The PDK used here is IHP SG13G2 with a modified .lib file: the timing, capacitance and power values were changed, while the .lef, .gds and wire RC files are unchanged. All results below are for the modified .lib, and differ from what the original PDK gives.

--- src/rtl/debouncer_multi.sv ---
// debouncer_multi: N-channel switch debouncer with run-time late/early filtering and rise/fall pulses
module debouncer_multi #(
  parameter int N_CH = 4,
  parameter int STABLE_TICKS = 4
) (
  input  logic              clk,
  input  logic              rst,
  input  logic [N_CH-1:0]   i_signal,
  input  logic              i_tick10ms,
  input  logic              i_mode,
  output logic [N_CH-1:0]   o_out,
  output logic [N_CH-1:0]   o_rise,
  output logic [N_CH-1:0]   o_fall,
  output logic [N_CH-1:0]   o_busy,
  output logic [3*N_CH-1:0] o_state
);
  localparam int CNT_W = $clog2(STABLE_TICKS + 1);
  typedef enum logic [2:0] {LOW, ARM_HIGH, HIGH, ARM_LOW, LOCK_HIGH, LOCK_LOW} state_t;
  for (genvar k = 0; k < N_CH; k++) begin : g_ch
    logic [1:0] sync;
    logic s, last, rise, fall, rise_n, fall_n;
    state_t st, st_n;
    logic [CNT_W-1:0] cnt, cnt_n;
    assign s = sync[1];
    assign last = cnt == CNT_W'(STABLE_TICKS - 1);
    always_ff @(posedge clk or negedge rst) begin
      if (!rst) begin
        sync <= '0;
        st   <= LOW;
        cnt  <= '0;
        rise <= 1'b0;
        fall <= 1'b0;
      end else begin
        sync <= {sync[0], i_signal[k]};
        st   <= st_n;
        cnt  <= cnt_n;
        rise <= rise_n;
        fall <= fall_n;
      end
    end
    // Mode is only looked at when leaving a stable state; ARM/LOCK finish as entered
    always_comb begin
      st_n   = st;
      cnt_n  = cnt;
      rise_n = 1'b0;
      fall_n = 1'b0;
      case (st)
        LOW: if (s) begin
          st_n   = i_mode ? LOCK_HIGH : ARM_HIGH;
          cnt_n  = '0;
          rise_n = i_mode;
        end
        ARM_HIGH: if (!s) begin
          st_n  = LOW;
          cnt_n = '0;
        end else if (i_tick10ms) begin
          st_n   = last ? HIGH : ARM_HIGH;
          cnt_n  = last ? '0 : cnt + 1'b1;
          rise_n = last;
        end
        LOCK_HIGH: if (i_tick10ms) begin
          st_n  = last ? HIGH : LOCK_HIGH;
          cnt_n = last ? '0 : cnt + 1'b1;
        end
        HIGH: if (!s) begin
          st_n   = i_mode ? LOCK_LOW : ARM_LOW;
          cnt_n  = '0;
          fall_n = i_mode;
        end
        ARM_LOW: if (s) begin
          st_n  = HIGH;
          cnt_n = '0;
        end else if (i_tick10ms) begin
          st_n   = last ? LOW : ARM_LOW;
          cnt_n  = last ? '0 : cnt + 1'b1;
          fall_n = last;
        end
        LOCK_LOW: if (i_tick10ms) begin
          st_n  = last ? LOW : LOCK_LOW;
          cnt_n = last ? '0 : cnt + 1'b1;
        end
        default: begin
          st_n  = LOW;
          cnt_n = '0;
        end
      endcase
    end
    assign o_out[k]          = st inside {HIGH, ARM_LOW, LOCK_HIGH};
    assign o_busy[k]         = st inside {ARM_HIGH, ARM_LOW, LOCK_HIGH, LOCK_LOW};
    assign o_rise[k]         = rise;
    assign o_fall[k]         = fall;
    assign o_state[3*k +: 3] = st;
  end
endmodule

--- config.mk ---
export PLATFORM = ihp-sg13g2
export DESIGN_NAME = debouncer_multi
export DESIGN_NICKNAME = d
export VERILOG_FILES = /design/src/rtl/debouncer_multi.sv
export SDC_FILE = /design/constraint.sdc
export NUM_CORES = 1
export LEC_CHECK = 0
export BUFFER_PORTS_ARGS = -buffer_cell sg13g2_buf_4
export CORE_MARGIN = 24
export CORE_UTILIZATION = 52
export DETAILED_ROUTE_END_ITERATION = 7
export LIB_FILES = /design/modified/sg13g2_stdcell_typ_1p20V_25C.lib
export PLACE_DENSITY_LB_ADDON = 0.2
export SLEW_MARGIN = 20
export SYNTH_ARGS = -nofsm -noshare
export SYNTH_HDL_FRONTEND = slang
export SYNTH_SLANG_ARGS = --single-unit
--- constraint.sdc ---
create_clock -name clk -period 1.4 [get_ports clk]
set_input_delay 0.35 -clock clk [delete_from_list [all_inputs] [get_ports clk]]
set_output_delay 0.35 -clock clk [all_outputs]
set_load 0.02 [all_outputs]
--- ihp-sg13g2_excerpts/config.mk ---
# Some lines of ihp-sg13g2/config.mk
# A value set with ?= is a default, which the design's own settings replace.
export DONT_USE_CELLS += \
sg13g2_lgcp_1 \
sg13g2_sighold \
sg13g2_slgcp_1 \
sg13g2_dfrbp_2
export IO_PLACER_V ?= Metal2
export IO_PLACER_H ?= Metal3
export CORE_MARGIN ?= 17.5
export PLACE_DENSITY ?= 0.65
export MIN_ROUTING_LAYER    ?= Metal2
export MAX_ROUTING_LAYER    ?= Metal5
--- ihp-sg13g2_excerpts/tech.lef ---
# Some lines of ihp-sg13g2/lef/sg13g2_tech.lef
LAYER Metal2
  TYPE ROUTING ;
  DIRECTION VERTICAL ;
  PITCH 0.48 ;
  WIDTH 0.20 ;
END Metal2
LAYER Metal3
  TYPE ROUTING ;
  DIRECTION HORIZONTAL ;
  PITCH 0.42 ;
  WIDTH 0.20 ;
END Metal3
LAYER Metal4
  TYPE ROUTING ;
  DIRECTION VERTICAL ;
  PITCH 0.48 ;
  WIDTH 0.20 ;
END Metal4
LAYER Metal5
  TYPE ROUTING ;
  DIRECTION HORIZONTAL ;
  PITCH 0.42 ;
  WIDTH 0.20 ;
END Metal5
# Some lines of ihp-sg13g2/lef/sg13g2_stdcell.lef
SITE CoreSite
  CLASS CORE ;
  SIZE 0.48 BY 3.78 ;
END CoreSite
--- ihp-sg13g2_excerpts/setRC.tcl ---
# Some lines of ihp-sg13g2/setRC.tcl
# kohm/um and pF/um, for estimates until the routed wires are extracted.
set_layer_rc -layer Metal2 -resistance 2.53519E-03 -capacitance 1.69121E-04
set_layer_rc -layer Metal3 -resistance 1.54329E-03 -capacitance 1.82832E-04
set_layer_rc -layer Metal4 -resistance 6.31424E-04 -capacitance 1.66454E-04
set_layer_rc -layer Metal5 -resistance 6.84051E-04 -capacitance 8.57431E-05
set_wire_rc -signal -resistance 2.07259E-03 -capacitance 1.73072E-04
set_wire_rc -clock -resistance 2.48603E-03 -capacitance 1.44812E-04
--- ihp-sg13g2_excerpts/modified/cells.lib ---
/* modified .lib: these are not the original PDK's values */
/* An excerpt, not the whole library; the values are the modified ones that the flow read. Cells:
   for some kinds of gate, the type with the most total area after synthesis of the first run. Some
   cells of the worst setup path after layout of the first run are included. Delay tables are given
   for some arcs of that path, cut to the rows and columns near its slews and loads. Where several
   tables fit an arc's edges, the slowest sets its delay; tables that set no delay on this path are
   left out. Further tables are examples, with their first few index points only. Other cells,
   attributes and tables are omitted. */
/* /design/modified/sg13g2_stdcell_typ_1p20V_25C.lib (modified) */
library (sg13g2_stdcell_typ_1p20V_25C) {
  delay_model : table_lookup;
  capacitive_load_unit (1,pf);
  leakage_power_unit : "1pW";
  time_unit : "1ns";
  voltage_unit : "1V";
  input_threshold_pct_fall : 50;
  input_threshold_pct_rise : 50;
  nom_voltage : 1.2;
  output_threshold_pct_fall : 50;
  output_threshold_pct_rise : 50;
  slew_lower_threshold_pct_fall : 20;
  slew_lower_threshold_pct_rise : 20;
  slew_upper_threshold_pct_fall : 80;
  slew_upper_threshold_pct_rise : 80;
  power_lut_template (POWER_7x7ds1) {
    variable_1 : input_transition_time;
    variable_2 : total_output_net_capacitance;
  }
  lu_table_template (TIMING_DELAY_7x7ds1) {
    variable_1 : input_net_transition;
    variable_2 : total_output_net_capacitance;
  }
  power_lut_template (passive_POWER_7x1ds1) {
    variable_1 : input_transition_time;
  }
  cell (sg13g2_a21oi_1) {
    area : 9.072;
    cell_leakage_power : 280.469;
    pin (Y) {
      direction : "output";
      function : "!((A1*A2)+B1)";
      timing () {
        related_pin : "B1";
        timing_sense : negative_unate;
        timing_type : combinational;
        when : "(A1 * !A2)";
        cell_rise (TIMING_DELAY_7x7ds1) {
          index_1 ("0.0186, 0.0966");
          index_2 ("0.001, 0.0234");
          values ( \
            "0.0318613, 0.128075", \
            "0.0514614, 0.153446" \
          );
        }
      }
    }
    pin (A1) {
      direction : "input";
      capacitance : 0.00253169;
    }
    pin (A2) {
      direction : "input";
      capacitance : 0.00256157;
    }
    pin (B1) {
      direction : "input";
      capacitance : 0.00241776;
    }
  }
  cell (sg13g2_and2_1) {
    area : 9.072;
    cell_leakage_power : 236.689;
    pin (X) {
      direction : "output";
      function : "(A*B)";
      timing () {
        related_pin : "A";
        timing_sense : positive_unate;
        timing_type : combinational;
        cell_rise (TIMING_DELAY_7x7ds1) {
          index_1 ("0.0186, 0.0966");
          index_2 ("0.001, 0.0234");
          values ( \
            "0.0364636, 0.0742951", \
            "0.054168, 0.0925348" \
          );
        }
      }
    }
    pin (A) {
      direction : "input";
      capacitance : 0.00180522;
    }
    pin (B) {
      direction : "input";
      capacitance : 0.00180065;
    }
  }
  cell (sg13g2_buf_1) {
    area : 7.2576;
    pin (X) {
      direction : "output";
      function : "A";
      timing () {
        related_pin : "A";
        timing_sense : positive_unate;
        timing_type : combinational;
        cell_rise (TIMING_DELAY_7x7ds1) {
          index_1 ("0.0186, 0.0966, 0.174");
          index_2 ("0.0234, 0.039");
          values ( \
            "0.101477, 0.139824", \
            "0.131321, 0.16973", \
            "0.150286, 0.188622" \
          );
        }
      }
    }
    pin (A) {
      direction : "input";
      capacitance : 0.00201442;
    }
  }
  cell (sg13g2_buf_4) {
    area : 14.5152;
    pin (X) {
      direction : "output";
      function : "A";
      timing () {
        related_pin : "A";
        timing_sense : positive_unate;
        timing_type : combinational;
        cell_rise (TIMING_DELAY_7x7ds1) {
          index_1 ("0.0186, 0.0966");
          index_2 ("0.001, 0.0936");
          values ( \
            "0.0623592, 0.128895", \
            "0.0990546, 0.166632" \
          );
        }
      }
    }
    pin (A) {
      direction : "input";
      capacitance : 0.00329491;
    }
  }
  cell (sg13g2_buf_8) {
    area : 23.5872;
    cell_leakage_power : 1274.55;
    pin (X) {
      direction : "output";
      function : "A";
    }
    pin (A) {
      direction : "input";
      capacitance : 0.00762354;
    }
  }
  cell (sg13g2_dfrbpq_1) {
    area : 48.9888;
    cell_leakage_power : 985.296;
    pin (Q) {
      direction : "output";
      function : "IQ";
      timing () {
        related_pin : "CLK";
        timing_sense : non_unate;
        timing_type : rising_edge;
        cell_rise (TIMING_DELAY_7x7ds1) {
          index_1 ("0.0186, 0.0966, 0.174");
          index_2 ("0.001, 0.0234");
          values ( \
            "0.104729, 0.148443", \
            "0.129902, 0.174", \
            "0.1471, 0.191118" \
          );
        }
      }
    }
    pin (CLK) {
      direction : "input";
      capacitance : 0.00279738;
      internal_power () {
        rise_power (passive_POWER_7x1ds1) {
          index_1 ("0.0186, 0.0966");
          values ( \
            "0.013919, 0.0134322" \
          );
        }
      }
    }
    pin (D) {
      direction : "input";
      capacitance : 0.00143382;
    }
    pin (RESET_B) {
      direction : "input";
      capacitance : 0.00513753;
    }
    ff (IQ,IQN) {
      clear : "RESET_B'";
      clocked_on : "CLK";
      next_state : "D";
    }
  }
  cell (sg13g2_inv_1) {
    area : 5.4432;
    cell_leakage_power : 171.369;
    pin (Y) {
      direction : "output";
      function : "!(A)";
      timing () {
        related_pin : "A";
        timing_sense : negative_unate;
        timing_type : combinational;
        cell_rise (TIMING_DELAY_7x7ds1) {
          index_1 ("0.0186, 0.0966");
          index_2 ("0.001, 0.0234");
          values ( \
            "0.0185082, 0.0764072", \
            "0.0358501, 0.114641" \
          );
        }
      }
    }
    pin (A) {
      direction : "input";
      capacitance : 0.00309685;
    }
  }
  cell (sg13g2_mux2_1) {
    area : 18.144;
    cell_leakage_power : 416.313;
    pin (X) {
      direction : "output";
      function : "(!S*A0)+(S*A1)";
      timing () {
        related_pin : "A0";
        timing_sense : positive_unate;
        timing_type : combinational;
        cell_rise (TIMING_DELAY_7x7ds1) {
          index_1 ("0.0186, 0.0966, 0.174");
          index_2 ("0.001, 0.0234, 0.039");
          values ( \
            "0.0419918, 0.0795274, 0.103121", \
            "0.0608677, 0.0985802, 0.122225", \
            "0.0737127, 0.1119, 0.135621" \
          );
        }
      }
    }
    pin (A0) {
      direction : "input";
      capacitance : 0.00255811;
    }
    pin (A1) {
      direction : "input";
      capacitance : 0.00265384;
    }
    pin (S) {
      direction : "input";
      capacitance : 0.00464629;
    }
  }
  cell (sg13g2_nand2b_1) {
    area : 9.072;
    cell_leakage_power : 210.934;
    pin (Y) {
      direction : "output";
      function : "!(!A_N*B)";
      timing () {
        related_pin : "A_N";
        timing_sense : positive_unate;
        timing_type : combinational;
        cell_rise (TIMING_DELAY_7x7ds1) {
          index_1 ("0.0186, 0.0966, 0.174");
          index_2 ("0.001, 0.0234, 0.039");
          values ( \
            "0.0276076, 0.0623084, 0.0853745", \
            "0.0452838, 0.0802871, 0.103452", \
            "0.0564318, 0.0917552, 0.114884" \
          );
        }
      }
    }
    pin (A_N) {
      direction : "input";
      capacitance : 0.00230945;
    }
    pin (B) {
      direction : "input";
      capacitance : 0.00311613;
    }
  }
  cell (sg13g2_nor2_1) {
    area : 7.2576;
    cell_leakage_power : 134.336;
    pin (Y) {
      direction : "output";
      function : "!(A+B)";
      timing () {
        related_pin : "B";
        timing_sense : negative_unate;
        timing_type : combinational;
        cell_fall (TIMING_DELAY_7x7ds1) {
          index_1 ("0.0966, 0.174");
          index_2 ("0.001, 0.0234");
          values ( \
            "0.037581, 0.104209", \
            "0.0474529, 0.134117" \
          );
        }
      }
      internal_power () {
        related_pin : "B";
        rise_power (POWER_7x7ds1) {
          index_1 ("0.0186, 0.0966");
          index_2 ("0.001, 0.0234, 0.039");
          values ( \
            "0.00236173, 0.00280347, 0.00280612", \
            "0.00227354, 0.00253567, 0.00257322" \
          );
        }
      }
    }
    pin (A) {
      direction : "input";
      capacitance : 0.00231092;
    }
    pin (B) {
      direction : "input";
      capacitance : 0.00221849;
    }
  }
  cell (sg13g2_o21ai_1) {
    area : 9.072;
    cell_leakage_power : 178.562;
    pin (Y) {
      direction : "output";
      function : "!((A1+A2)*B1)";
      timing () {
        related_pin : "A1";
        timing_sense : negative_unate;
        timing_type : combinational;
        cell_rise (TIMING_DELAY_7x7ds1) {
          index_1 ("0.0186, 0.0966");
          index_2 ("0.001, 0.0234");
          values ( \
            "0.0427786, 0.143121", \
            "0.0610229, 0.16386" \
          );
        }
      }
      internal_power () {
        related_pin : "B1";
        rise_power (POWER_7x7ds1) {
          index_1 ("0.0186, 0.0966, 0.174");
          index_2 ("0.001, 0.0234");
          values ( \
            "0.00236481, 0.00308194", \
            "0.00215065, 0.00275236", \
            "0.0023577, 0.00255036" \
          );
        }
      }
    }
    pin (A1) {
      direction : "input";
      capacitance : 0.0023938;
    }
    pin (A2) {
      direction : "input";
      capacitance : 0.00237183;
    }
    pin (B1) {
      direction : "input";
      capacitance : 0.00227884;
    }
  }
  cell (sg13g2_or2_1) {
    area : 9.072;
    cell_leakage_power : 237.833;
    pin (X) {
      direction : "output";
      function : "(A+B)";
      timing () {
        related_pin : "A";
        timing_sense : positive_unate;
        timing_type : combinational;
        cell_rise (TIMING_DELAY_7x7ds1) {
          index_1 ("0.0186, 0.0966, 0.174");
          index_2 ("0.001, 0.0234");
          values ( \
            "0.0467844, 0.101543", \
            "0.0776302, 0.132823", \
            "0.0975225, 0.153437" \
          );
        }
      }
    }
    pin (A) {
      direction : "input";
      capacitance : 0.00237;
    }
    pin (B) {
      direction : "input";
      capacitance : 0.00220524;
    }
  }
  cell (sg13g2_xnor2_1) {
    area : 14.5152;
    cell_leakage_power : 323.313;
    pin (Y) {
      direction : "output";
      function : "!(A^B)";
      timing () {
        related_pin : "A";
        timing_sense : non_unate;
        timing_type : combinational;
        cell_rise (TIMING_DELAY_7x7ds1) {
          index_1 ("0.0186, 0.0966");
          index_2 ("0.001, 0.0234");
          values ( \
            "0.0386212, 0.132355", \
            "0.0581758, 0.155194" \
          );
        }
      }
    }
    pin (A) {
      direction : "input";
      capacitance : 0.00590288;
    }
    pin (B) {
      direction : "input";
      capacitance : 0.00534273;
    }
  }
}
Results with the modified .lib:
# == Yosys cells after proc, flatten, opt, wreduce, memory -nomap -nowiden ==
# Index checks and enable logic that the tools add are counted.
# op_classes
add_sub_neg,4
n_eq_ne,48
n_mux,110
reduce_logical,24
# op_table
operator,n
two-way mux 3 bit,66
case mux 3 bit (6 select lines),4
case mux 3 bit (5 select lines),4
"== test 3 x 2 -> 1 bit, second input constant",12
"!= test 2 bit, second input constant",16
"== test 3 bit, second input constant",8
"!= test 3 bit, second input constant",8
AND reduction 6 bit,4
two-way mux 1 bit,20
two-way mux 2 bit,8
case mux 1 bit (2 select lines),8
nonzero test 4 bit,4
"adder 3 x 1 -> 3 bit, second input constant",4
"== test 3 x 1 -> 1 bit, second input constant",4
zero test 3 bit,4
nonzero test 3 bit,4
AND reduction 2 bit,4
OR reduction 2 bit,4
# totals
reg_bits,40
in_bits,8
output_inout_bits,28

# == Longest topological paths before layout ==
# Gate-level depths: netlist of the first run.
# depth
word_depth,5
depth_mapped,5
mapped_depth_nobuf,4

# == Least setup slack after synthesis of the first run ==
# OpenSTA, ideal clock, no wires.
# synth_timing
kind,register -> output
startpoint,register g_ch[1].st[2]
endpoint,output port o_busy[1]
arrival_ns,0.468
required_ns,1.050
slack_ns,0.582
stages_incl_launch_ff,4
path_buffers,1
cell_sequence,dfrbpq_1 buf_1 inv_1 o21ai_1
# synth_via
elab_chain_len,2
word_cells_on_any_way,5
# synth_lines
element,line_no,source
start: declaration,22,"state_t st, st_n;"
start signal: assignment,35,st <= st_n;
"== test 3 x 1 -> 1 bit, or another cell as far along",89,"assign o_busy[k] = st inside {ARM_HIGH, ARM_LOW, LOCK_HIGH, LOCK_LOW};"
nonzero test 4 bit (*),89,
end: declaration,14,"output logic [N_CH-1:0] o_busy,"
# Every way passes the cells marked *; elsewhere a longest branch is shown, timed or not.

# == Final worst setup path of the first run ==
# layout_timing
startpoint,register g_ch[3].st[2]
endpoint,output port o_busy[3]
# layout_via
elab_chain_len,2
word_cells_on_any_way,5
# layout_lines
element,line_no
start: declaration,22
start signal: assignment,35
"== test 3 x 1 -> 1 bit, or another cell as far along",89
nonzero test 4 bit (*),89
# Marks and branches as above.

# == Cells and area after synthesis of the first run, for the excerpt's cell types ==
# synth_cells_by_type
lib_cell,n,total_area_um2
dfrbpq_1,40,1959.6
o21ai_1,33,299.4
nor2_1,30,217.7
xnor2_1,14,203.2
a21oi_1,22,199.6
buf_8,6,141.5
nand2b_1,13,117.9
inv_1,14,76.2
and2_1,8,72.6
buf_1,10,72.6
mux2_1,3,54.4
or2_1,4,36.3
buf_4,2,29.0
other types (17),73,812.7
total,272,4292.7

# == Worst setup path after layout of the first run, arc by arc ==
# With extracted wires. A load is pins plus wire; the timer also models wire resistance, so a delay can differ from the table's value at that load.
# layout_launch
kind,register -> output
launch_clock_arrival_ns,0.1919
# layout_path_arcs
lib_cell,arc,edges,wire_delay_in_ns,input_slew_ns,load_pF,arc_delay_ns,t_out_ns
dfrbpq_1,CLK to Q,rise to rise,0.0000,0.0377,0.0143,0.1369,0.3288
buf_1,A to X,rise to rise,0.0000,0.0446,0.0313,0.1304,0.4593
nor2_1,B to Y,rise to fall,0.0004,0.1173,0.0148,0.0844,0.5442
a21oi_1,B1 to Y,fall to rise,0.0001,0.0625,0.0044,0.0582,0.6024
buf_4,A to X,rise to rise,0.0000,0.0494,0.0258,0.0946,0.6971
# layout_capture
arrival_ns,0.6976
required_ns,1.0500
slack_ns,0.3524

Results with the modified .lib:
==> results.md, run 1 <==
- CTS tree: built
- Die footprint: just under 20000 sq um
- CTS Buf Count: 9
- Hold_buf cts: 0
- Critical path required time: approximately 1.1 ns
- Sink Count: 40
- Routed WL per cell: 23.3 microns
- Max Cap Viol: 0
- Clock power share: between 10 and 15%
- Leakage: approximately 350 nW
- Family with the most delay on the worst path: buffers and inverters
- Synth Cell Area: around 4300 sq um
- ANT nets after route: 0
- Setup_tns: 0 ns
- Antenna violations before repair: 0
- First-pass GRT wire length: 12.0 mm
- Synth top area cells: dfrbpq_1, o21ai_1, nor2_1, xnor2_1, a21oi_1
- Layer with the highest usage: Metal2
- Cts repair resizes: 0
- Min Hold Slack: about 0.13 ns
- Sw Ratio: around 25%
- WP buf/inv: 2
- DP Cell Count: between 300 and 400
- Die H: about 140 microns
- Final worst-path cycle share: between 70% and 80%
- DR vias/cell: a little over 6
- Register area share after synthesis: around 46%
- Post-synth top area share: between 40 and 50%
- Post-layout min period: around 1.0 ns
- Core Area: a little under 8000 sq um
- Dpl hpwl: 5.55 mm
- Routed Wire Length: ~7.3 mm
- Yosys reg bits: 40
- Max-fanout violation count: 0
- Ys Warns: 1
- Hold Vio Cnt, Final: 0
- Non-Filler Instances: about 310
- # port buffers: 35
- Max Fclk: roughly 950 MHz
- Gate power share: around 37%
- Syn avg cell area: 15.8 sq um
- CP Capture Type: output port
- Area leader, netlist: dfrbpq_1
- Post-DP Area: approximately 4600 sq um
- Nets: 324
- Finished Cell Area: roughly 4800 sq um
- Syn nets: 280
- Area Growth Syn to Fin: 10.9%
- Metal4 Use GR: 0%
- Crit-path max cell delay: between 0.1 and 0.15 ns
- Worst-skew pair later-pin latency: ~0.19 ns
- Critical Path AT: 0.70 ns
- Worst vdd ir: 0.00556 V
- Clock slew at reported path FFs: 0.04 ns
- Share of layout cells above drive strength 1: between 10% and 20%
- HP Class: flip-flop to flip-flop
- Clock Tree Root: buf_4
- Fin. max-slew vios: 0
- WS Path Type: flip-flop to output port
- Switch Pwr: about 0.0012 W
- First-pass iteration count of the detailed router: 4
- Starting Density: 54.4%
- Largest net degree at the start of global routing: 9
- PD cells: ~1000 nW/um^2
- Slew margin rel.: 91.1%
- Via count: about 2000
- Htree depth: 3
- Worst-Margin Slew: ~0.22 ns
- Final setup violating endpoints: 0
- Setup bufs post-CTS: 0
- Via count of the first global-routing pass: a little under 2000
- Initial DRC count: 175
- Status: completed
- Worst-path cell with the longest stage delay: dfrbpq_1
- Ports: 36
- Chip width: roughly 140 microns
- Worst-path cell chain: buf_1 > nor2_1 > a21oi_1 > buf_4
- # rows: 23
- Sequential share of power: 52.3%
- Metal3 usage: about 8.3%
- Syn Inst Count: 272
- Residual DRC: 0
- Cell variety after synth: 30
- Setup crit start kind: flip-flop
- Antenna Cells: 0
- RSZ-0062 raised after global routing: no
- Clk_skew: between 0.004 and 0.005 ns
- Max clock buf depth: 2
- GRT Util Overall: approximately 5.4%
- Congestion Overflow GR: 0
- Gpl congestion: about 0.49
- Worst Path Max Fanout: 8
- Tapcell count: 0
- Metal2 Track Usage GR: 14.2%
- Internal: roughly 0.0037 W
-- layer usage --
metal,vias up,wire length [microns],part of all wire (%)
Metal1,1027,-,-
Metal2,858,3770,52
Metal3,65,3220,44
Metal4,0,308,4.2
Metal5,-,0,0
-- logic make-up (layout without fill, tap and decap cells) --
family                    after synthesis  after routing  share of synthesized area (%)
and+or+nand+nor                       103            103                           21.6
AOI/OAI and AO/OA                      69             69                           15.8
xor gates and xnor gates               18             18                           6.09
muxes                                   3              3                           1.27
buffers and inverters                  39             81                           9.68
DFF                                    40             40                           45.6
-- worst reg2reg max path, stage by stage (launching register included) --
cell,delay [ns]
dfrbpq_1,0.14
buf_1,0.11
buf_1,0.13
inv_1,0.10
a21o_1,0.10
a221oi_1,0.10
a21o_1,0.07
-- stage by stage --
stage | setup WS (ns) | total power (W) | util, %
floorplan | 0.582 | 0.00387 | -
global placement | 0.470 | 0.00436 | 58.7
detailed placement | 0.446 | 0.00439 | 58.7
CTS | 0.342 | 0.00493 | 60.3
global route | 0.278 | 0.00516 | 60.3
finish | 0.352 | 0.00490 | 60.3
-- state kept, by name, summed over array words and instances (netlist names) --
signal,cells
g_ch.rise,4
g_ch.cnt,12
g_ch.sync,8
g_ch.st,12
g_ch.fall,4
-- synth_stat cells (all sizes together) --
library cell,number
nand3b,7
nor4,6
nand2b,13
a21o,6
mux2,3
o21ai,33
or3,2
nand2,11
buf,23
nand3,3
xor2,4
a21oi,23
dfrbpq,40
or2,4
nor2,30
a221oi,3
xnor2,14
nor3,10
and2,8
nor2b,6
and3,3
a22oi,4
inv,16
-- layout by cell type, fill, tap and decap left out, types with 4 or more instances in the layout --
master and instances:
a21o_1 6, inv_1 14, nand2_1 11, nor2b_1 6, and2_1 8, o21ai_1 33
dfrbpq_1 40, nand2b_1 13, xnor2_1 14, a22oi_1 4, or2_1 4, nor2_1 30
nand3b_1 7, a21oi_1 22, buf_1 21, xor2_1 4, buf_4 44, nor3_1 10
nor4_1 5
-- worst paths after layout --
kind                                  from               to  slack, ns  cells after the start
min in group asynchronous              rst    g_ch[1].st[0]       0.32                      1
min reg2reg                g_ch[0].sync[0]  g_ch[0].sync[1]       0.13                      0
min                        g_ch[0].sync[0]  g_ch[0].sync[1]       0.13                      0
max reg2reg                  g_ch[1].st[1]    g_ch[1].st[0]       0.57                      6
max in group asynchronous              rst   g_ch[1].cnt[2]       0.82                      2
max                          g_ch[3].st[2]        o_busy[3]       0.35                      4
-- cell type report --
type	count	area, sq um
Clock buffer	9	131
Sequential cell	40	1960
Timing Repair Buffer	56	660
Multi-Input combinational cell	193	1920
Fill cell	416	3130
Inverter	16	90.7
-- power by group through the flow --
| stage | Clock [W] | Sequential, W | Combinational [W] |
|---|---|---|---|
| 2_1_floorplan | 0 | 0.00259 | 0.00127 |
| 4_1_cts | 0.000557 | 0.00257 | 0.00181 |
| 6_report | 0.000541 | 0.00257 | 0.00180 |
| 3_5_place_dp | 0 | 0.00259 | 0.00180 |
| 3_3_place_gp | 0 | 0.00258 | 0.00178 |
| 5_1_grt | 0.000603 | 0.00259 | 0.00197 |
No activity file was read; power rests on OpenSTA's default activity.
==> inputs of run 2 (changes only) <==
clock period = 0.86 ns   (was 1.4 ns; I/O delays follow)
Results with the modified .lib:
==> run 2 against run 1 <==
Compared with the run above: total power increased by 64%; largest power group unchanged; clock-buffer cell count unchanged; core utilization increased by 1.1 points; global-route usage decreased by 0.23 points; critical path type unchanged; largest cell class unchanged; combinational power increased by 62%; hold slack got worse by 0.031 ns; clock power increased by 64%; register-to-register slack got worse by 0.39 ns; routed wire length decreased by 2.7%; die area unchanged; clock skew about the same.
==> results.md, run 2 (synthesis results as in run 1) <==
- Post-layout min period: ~0.80 ns
- Worst Path Max Fanout: 6
- Chip width: roughly 140 microns
- CTS tree: built
- Routed Wire Length: about 7.1 mm
- Gpl congestion: 0.494
- Antenna violations before repair: 0
- Tapcell count: 0
- Fin. max-slew vios: 0
- Family with the most delay on the worst path: buffers and inverters
- HP Class: input port to flip-flop
- Worst-path cell chain: buf_1 > nand2b_1 > o21ai_1 > buf_4
- Initial DRC count: roughly 160
- Critical path required time: 0.64 ns
- Area Growth Syn to Fin: 12.8%
- Share of layout cells above drive strength 1: about a fifth
- Final worst-path cycle share: approximately 93%
- Setup_tns: 0 ns
- Critical Path AT: 0.58 ns
- Crit-path max cell delay: ~0.14 ns
- # port buffers: 35
- Setup bufs post-CTS: 0
- Filler cells: around 430
- Metal4 wire length: about 200 microns
- First-pass iteration count of the detailed router: 4
- Slew margin rel.: between 90% and 100%
- Max clock buf depth: 2
- Ports: 36
- Max-fanout violation count: 0
- WP buf/inv: 2
- Status: completed
- Htree depth: 3
- Dpl hpwl: between 5 and 6 mm
- Max Cap Viol: 0
- Via count of the first global-routing pass: roughly 1900
- Regs by FF count: g_ch.cnt: 12 flops, g_ch.st: 12 flops, g_ch.sync: 8 flops
- CP Capture Type: output port
- Footprint of the multi-input gates: ~1900 sq um
- WL Metal3: around 3.2 mm
- Clock slew at reported path FFs: approximately 0.04 ns
- Clock Tree Root: buf_4
- Worst-skew pair later-pin latency: between 0.15 and 0.2 ns
- Residual DRC: 0
- Max Fclk: between 1000 and 1500 MHz
- CTS Buf Count: 9
- Final setup violating endpoints: 0
- Worst-Margin Slew: 0.203 ns
- Starting Density: between 50% and 60%
- Die footprint: just under 20000 sq um
- DR vias/cell: 6.01
- Register area: approximately 2000 sq um
- GRT Util Overall: about 5.2%
- Worst vdd ir: ~0.013 V
- Hold_buf cts: 0
- # rows: 23
- Most common cell after layout, fill and taps aside: buf_4
- Nets: roughly 330
- Leakage: approximately 350 nW
- ANT nets after route: 0
- Routed WL per cell: approximately 22 microns
- First-pass GRT wire length: ~12 mm
- WS Path Type: flip-flop to output port
- Congestion Overflow GR: 0
- WL Metal2: approximately 3.7 mm
- Setup crit start kind: flip-flop
- Most frequent cells in the layout: buf_4, dfrbpq_1, o21ai_1
- Die H: 139 microns
- Via count: between 1500 and 2000
- Min Hold Slack: roughly 0.095 ns
- Hold Vio Cnt, Final: 0
- Core Area: between 7000 and 8000 sq um
- Worst-path cell with the longest stage delay: dfrbpq_2
- Design Power: between 0.008 and 0.009 W
- Antenna Cells: 0
- Largest net degree at the start of global routing: 9
- Clk_skew: just under 0.005 ns
- RSZ-0062 raised after global routing: no
- Sink Count: 40
- PD cells: about 1700 nW/um^2
## run 2: cell type report
type                            count  share of cell area [%]
Clock buffer                        9                    2.70
Inverter                           16                    1.91
Multi-Input combinational cell    193                    39.7
Sequential cell                    40                    40.7
Timing Repair Buffer               61                    15.1
## run 2: path summary, 6_finish.rpt
path,from,end,slack (ns),cells after the start
hold / removal,i_signal[0],g_ch[0].sync[0],0.1,1
min in group asynchronous,rst,g_ch[1].st[1],0.18,1
hold reg to reg,g_ch[0].sync[0],g_ch[0].sync[1],0.13,0
max in group asynchronous,rst,g_ch[1].sync[1],0.44,2
setup / recovery,g_ch[3].st[2],o_out[3],0.06,4
setup reg to reg,g_ch[0].st[0],g_ch[0].cnt[1],0.18,5
## run 2: per-stage QoR
step                cells  worst slack [ns]  instance area (sq um)  util, %
finish                319            0.0614                   4840     61.4
global route          319          0.000957                   4840     61.4
CTS                   319            0.0128                   4830     61.3
detailed placement    310            0.0848                   4700     59.6
global placement      310             0.108                   4700     59.6
floorplan             272             0.177                   4290        -
## run 2: repair_timing
action / 4_1_cts / 5_1_grt
pin swaps: 0 / 1
cloned: 0 / 0
gates resized for setup: 1 / 7
endpoints found under the setup margin: 1 / 5
## run 2: worst reg2reg max path, delay by kind of cell (launching register included)
kind                   cells  stage delay [ns]
buffers and inverters      1             0.11
AO/OA/AOI/OAI              2             0.16
AND/OR/NAND/NOR            2             0.15
flip-flops                 1             0.17
## run 2: routing by layer
metal   track usage [%]  share of wire, %  vias up
Metal5                0                 0        -
Metal4                0               2.8        0
Metal3             8.24                45       42
Metal2             13.2                52      834
Metal1                -                 -     1042
## run 2: power breakdown
group / switching, W / internal [W]
clock network: 0.000396 / 0.000491
logic: 0.00126 / 0.00166
registers: 0.000325 / 0.00392
total: 0.00198 / 0.00607
==> inputs of run 3 (changes only) <==
ABC_AREA = 1   (was not set)
TNS_END_PERCENT = 20   (was not set)
Results with the modified .lib:
==> run 3 against run 2 <==
Compared with the run above: sequential share of layout area shrank 0.76 points; flip-flop and latch count is the same; routed wire length grew 5.3%; clock-buffer cell count is the same; total power grew 5.1%; critical path depth grew 1; critical path type unchanged; combinational power grew 14%; hold slack gained 0.0011 ns; cell area grew 1.9%; largest power group unchanged; die area grew 0.66%.
==> results.md, run 3 <==
- Post-DP Area: approximately 4700 sq um
- Status: completed
- Critical Path AT: roughly 0.60 ns
- Largest family of logic cells by synthesized area: simple AND/OR/NAND/NOR gates
- First-pass GRT wire length: 12.3 mm
- Worst Path Max Fanout: 7
- Critical path required time: roughly 0.64 ns
- DP Cell Count: ~340
- Compound-Gate Fraction of Synth Area: under 10%
- Routed Wire Length: approximately 7.5 mm
- Chip width: about 140 microns
- Synth top area cells: dfrbpq_1, nand2_1, nand3_1, o21ai_1, nand2b_1
- PD cells: around 1700 nW/um^2
- Syn Inst Count: 310
- Antenna Cells: 0
- DR vias/cell: 5.83
- Area Growth Syn to Fin: 13.8%
- Worst-path cell chain: inv_4 > nor2_2 > inv_2 > o21ai_1 > buf_4
- Hold_buf cts: 0
- Finished Cell Area: 4940 sq um
- Setup crit start kind: flip-flop
- Post-synthesis mux area share: 0%
- WL Metal3: about 3.2 mm
- Hold Vio Cnt, Final: 0
- Nets: 369
- Slew margin rel.: between 90% and 100%
- Top FF cell, synth: dfrbpq_1
- Final worst-path cycle share: 94.7%
- Synth top cells by count: nand2_1, dfrbpq_1, nand3_1
- Starting Density: roughly 55%
- Via count of the first global-routing pass: roughly 2100
- Max clock buf depth: 2
- Residual DRC: 0
- Syn nets: approximately 320
- Gpl congestion: slightly below 0.5
- Max-fanout violation count: 0
- Initial DRC count: 179
- Leakage: 338 nW
- Post-layout min period: approximately 0.81 ns
- Worst-path cell with the longest stage delay: dfrbpq_2
- Ports: 36
- Core Area: approximately 7900 sq um
- Clk_skew: around 0.0037 ns
- Antenna violations before repair: 0
- # rows: 23
- Die H: ~140 microns
- First-pass iteration count of the detailed router: 4
- Family with the most delay on the worst path: buffers and inverters
- Max Cap Viol: 0
- CP Capture Type: output port
- Crit-path max cell delay: 0.13 ns
- Synth Cell Area: 4340 sq um
- Max Fclk: approximately 1200 MHz
- Ys Warns: 1
- GRT Util Overall: 5.54%
- WS Path Type: flip-flop to output port
- Most frequent cells in the layout: nand2_1, buf_4, nand3_1
- Count leader, synth: nand2_1
- Reg2Reg Depth: 7
- Fin. max-slew vios: 0
- Share of layout cells above drive strength 1: between 20% and 30%
- Routed WL per cell: 20.9 microns
- Dpl hpwl: roughly 6 mm
- Area leader, netlist: dfrbpq_1
- Clock Tree Root: buf_4
- Die footprint: just under 20000 sq um
- # port buffers: 35
- Simple-gate share of the synthesized area: between 30% and 40%
- Cell variety after synth: 25
- Worst-skew pair later-pin latency: about 0.19 ns
- Worst-Margin Slew: 0.146 ns
- Via count: between 2000 and 2500
- CTS Buf Count: 9
- Yosys reg bits: 40
- Htree depth: 3
- Metal4 wire length: approximately 320 microns
- RSZ-0062 raised after global routing: yes
- CTS tree: built
- Cells on Worst Hold Path: 1
- Tapcell count: 0
- ANT nets after route: 0
- Setup_tns: 0 ns
- Crit path depth: 5
- Syn avg cell area: about 14 sq um
- Congestion Overflow GR: 0
- WL Metal2: between 3 and 4 mm
- Non-Filler Instances: ~360
- Regs by FF count: g_ch.cnt: 12 flops, g_ch.st: 12 flops, g_ch.sync: 8 flops
- Clock slew at reported path FFs: approximately 0.04 ns
- WP buf/inv: 3
- Final setup violating endpoints: 0
- Most common cell after layout, fill and taps aside: nand2_1
- Filler cells: about 440
- Register area share after synthesis: a little under half
- Worst vdd ir: around 0.019 V
- Largest net degree at the start of global routing: 9
- HP Class: input port to flip-flop
- XOR/XNOR Fraction of Synth Area: less than 1%
- Post-synth top area share: 45.2%
- Sink Count: 40
run 3: cell count changes in the layout (fill, tap and decap cells not counted), sizes merged, moves of 9 or more:
cell | before | now
nand2 | 11 | 96
nand3 | 3 | 35
nor2 | 30 | 11
inv | 16 | 34
a21oi | 23 | 8
xnor2 | 14 | 1
nand4 | 0 | 9
run 3: routing by layer:
layer | global-route usage [%] | share of wire (%)
Metal2 | 14.3 | 53
Metal4 | 0 | 4.3
Metal3 | 8.58 | 42
Metal5 | 0 | 0
run 3: area by class of cell:
cell class / count / area (sq um) / area share [%]
clock buffers: 9 / 131 / 2.65
inverters: 34 / 220 / 4.45
multi-input cells: 223 / 1960 / 39.7
flip-flops and latches: 40 / 1970 / 39.9
repair buffers: 53 / 655 / 13.3
run 3: path summary, 6_finish.rpt:
kind,start,end,slack (ns)
min in group asynchronous,rst,g_ch[2].sync[0],0.18
setup / recovery,g_ch[0].st[2],o_out[0],0.05
max in group asynchronous,rst,g_ch[1].st[1],0.49
setup reg to reg,g_ch[0].st[0],g_ch[0].st[0],0.22
hold reg to reg,g_ch[1].sync[0],g_ch[1].sync[1],0.13
hold / removal,i_signal[0],g_ch[0].sync[0],0.1
run 3: through the flow:
step	hold WS (ns)	power, W	utilization, %	worst slack [ns]
CTS	0.0840	0.00842	61.5	0.0128
global placement	0.123	0.00747	59.6	0.164
floorplan	0.122	0.00653	-	0.186
finish	0.0963	0.00846	62.3	0.0457
global route	0.0694	0.00896	62.3	-0.0178
detailed placement	0.126	0.00750	59.6	0.153
run 3: power by group:
group          total [W]  switching [W]  internal, W
clock           0.000872       0.000381     0.000491
combinational    0.00332        0.00165      0.00167
sequential       0.00427       0.000310      0.00396
total            0.00846        0.00234      0.00612
run 3: cell families (layout without fill, tap and decap cells):
family | after synthesis | after routing
XOR/XNOR | 1 | 1
buffers and inverters | 47 | 96
AO/OA/AOI/OAI | 38 | 38
flip-flops | 40 | 40
AND/OR/NAND/NOR | 184 | 184
run 3: what timing repair did:
item                                    CTS  global route
setup buffers                             1             6
pin swaps                                 0             2
endpoints found under the setup margin    3             6
gates resized for setup                   4             6
run 3: worst register-to-register path, delay by kind of cell, from the launching register on:
| family | cells | stage delay [ns] |
|---|---|---|
| AND/OR/NAND/NOR | 6 | 0.25 |
| flip-flops | 1 | 0.19 |
| buffers and inverters | 1 | 0.13 |
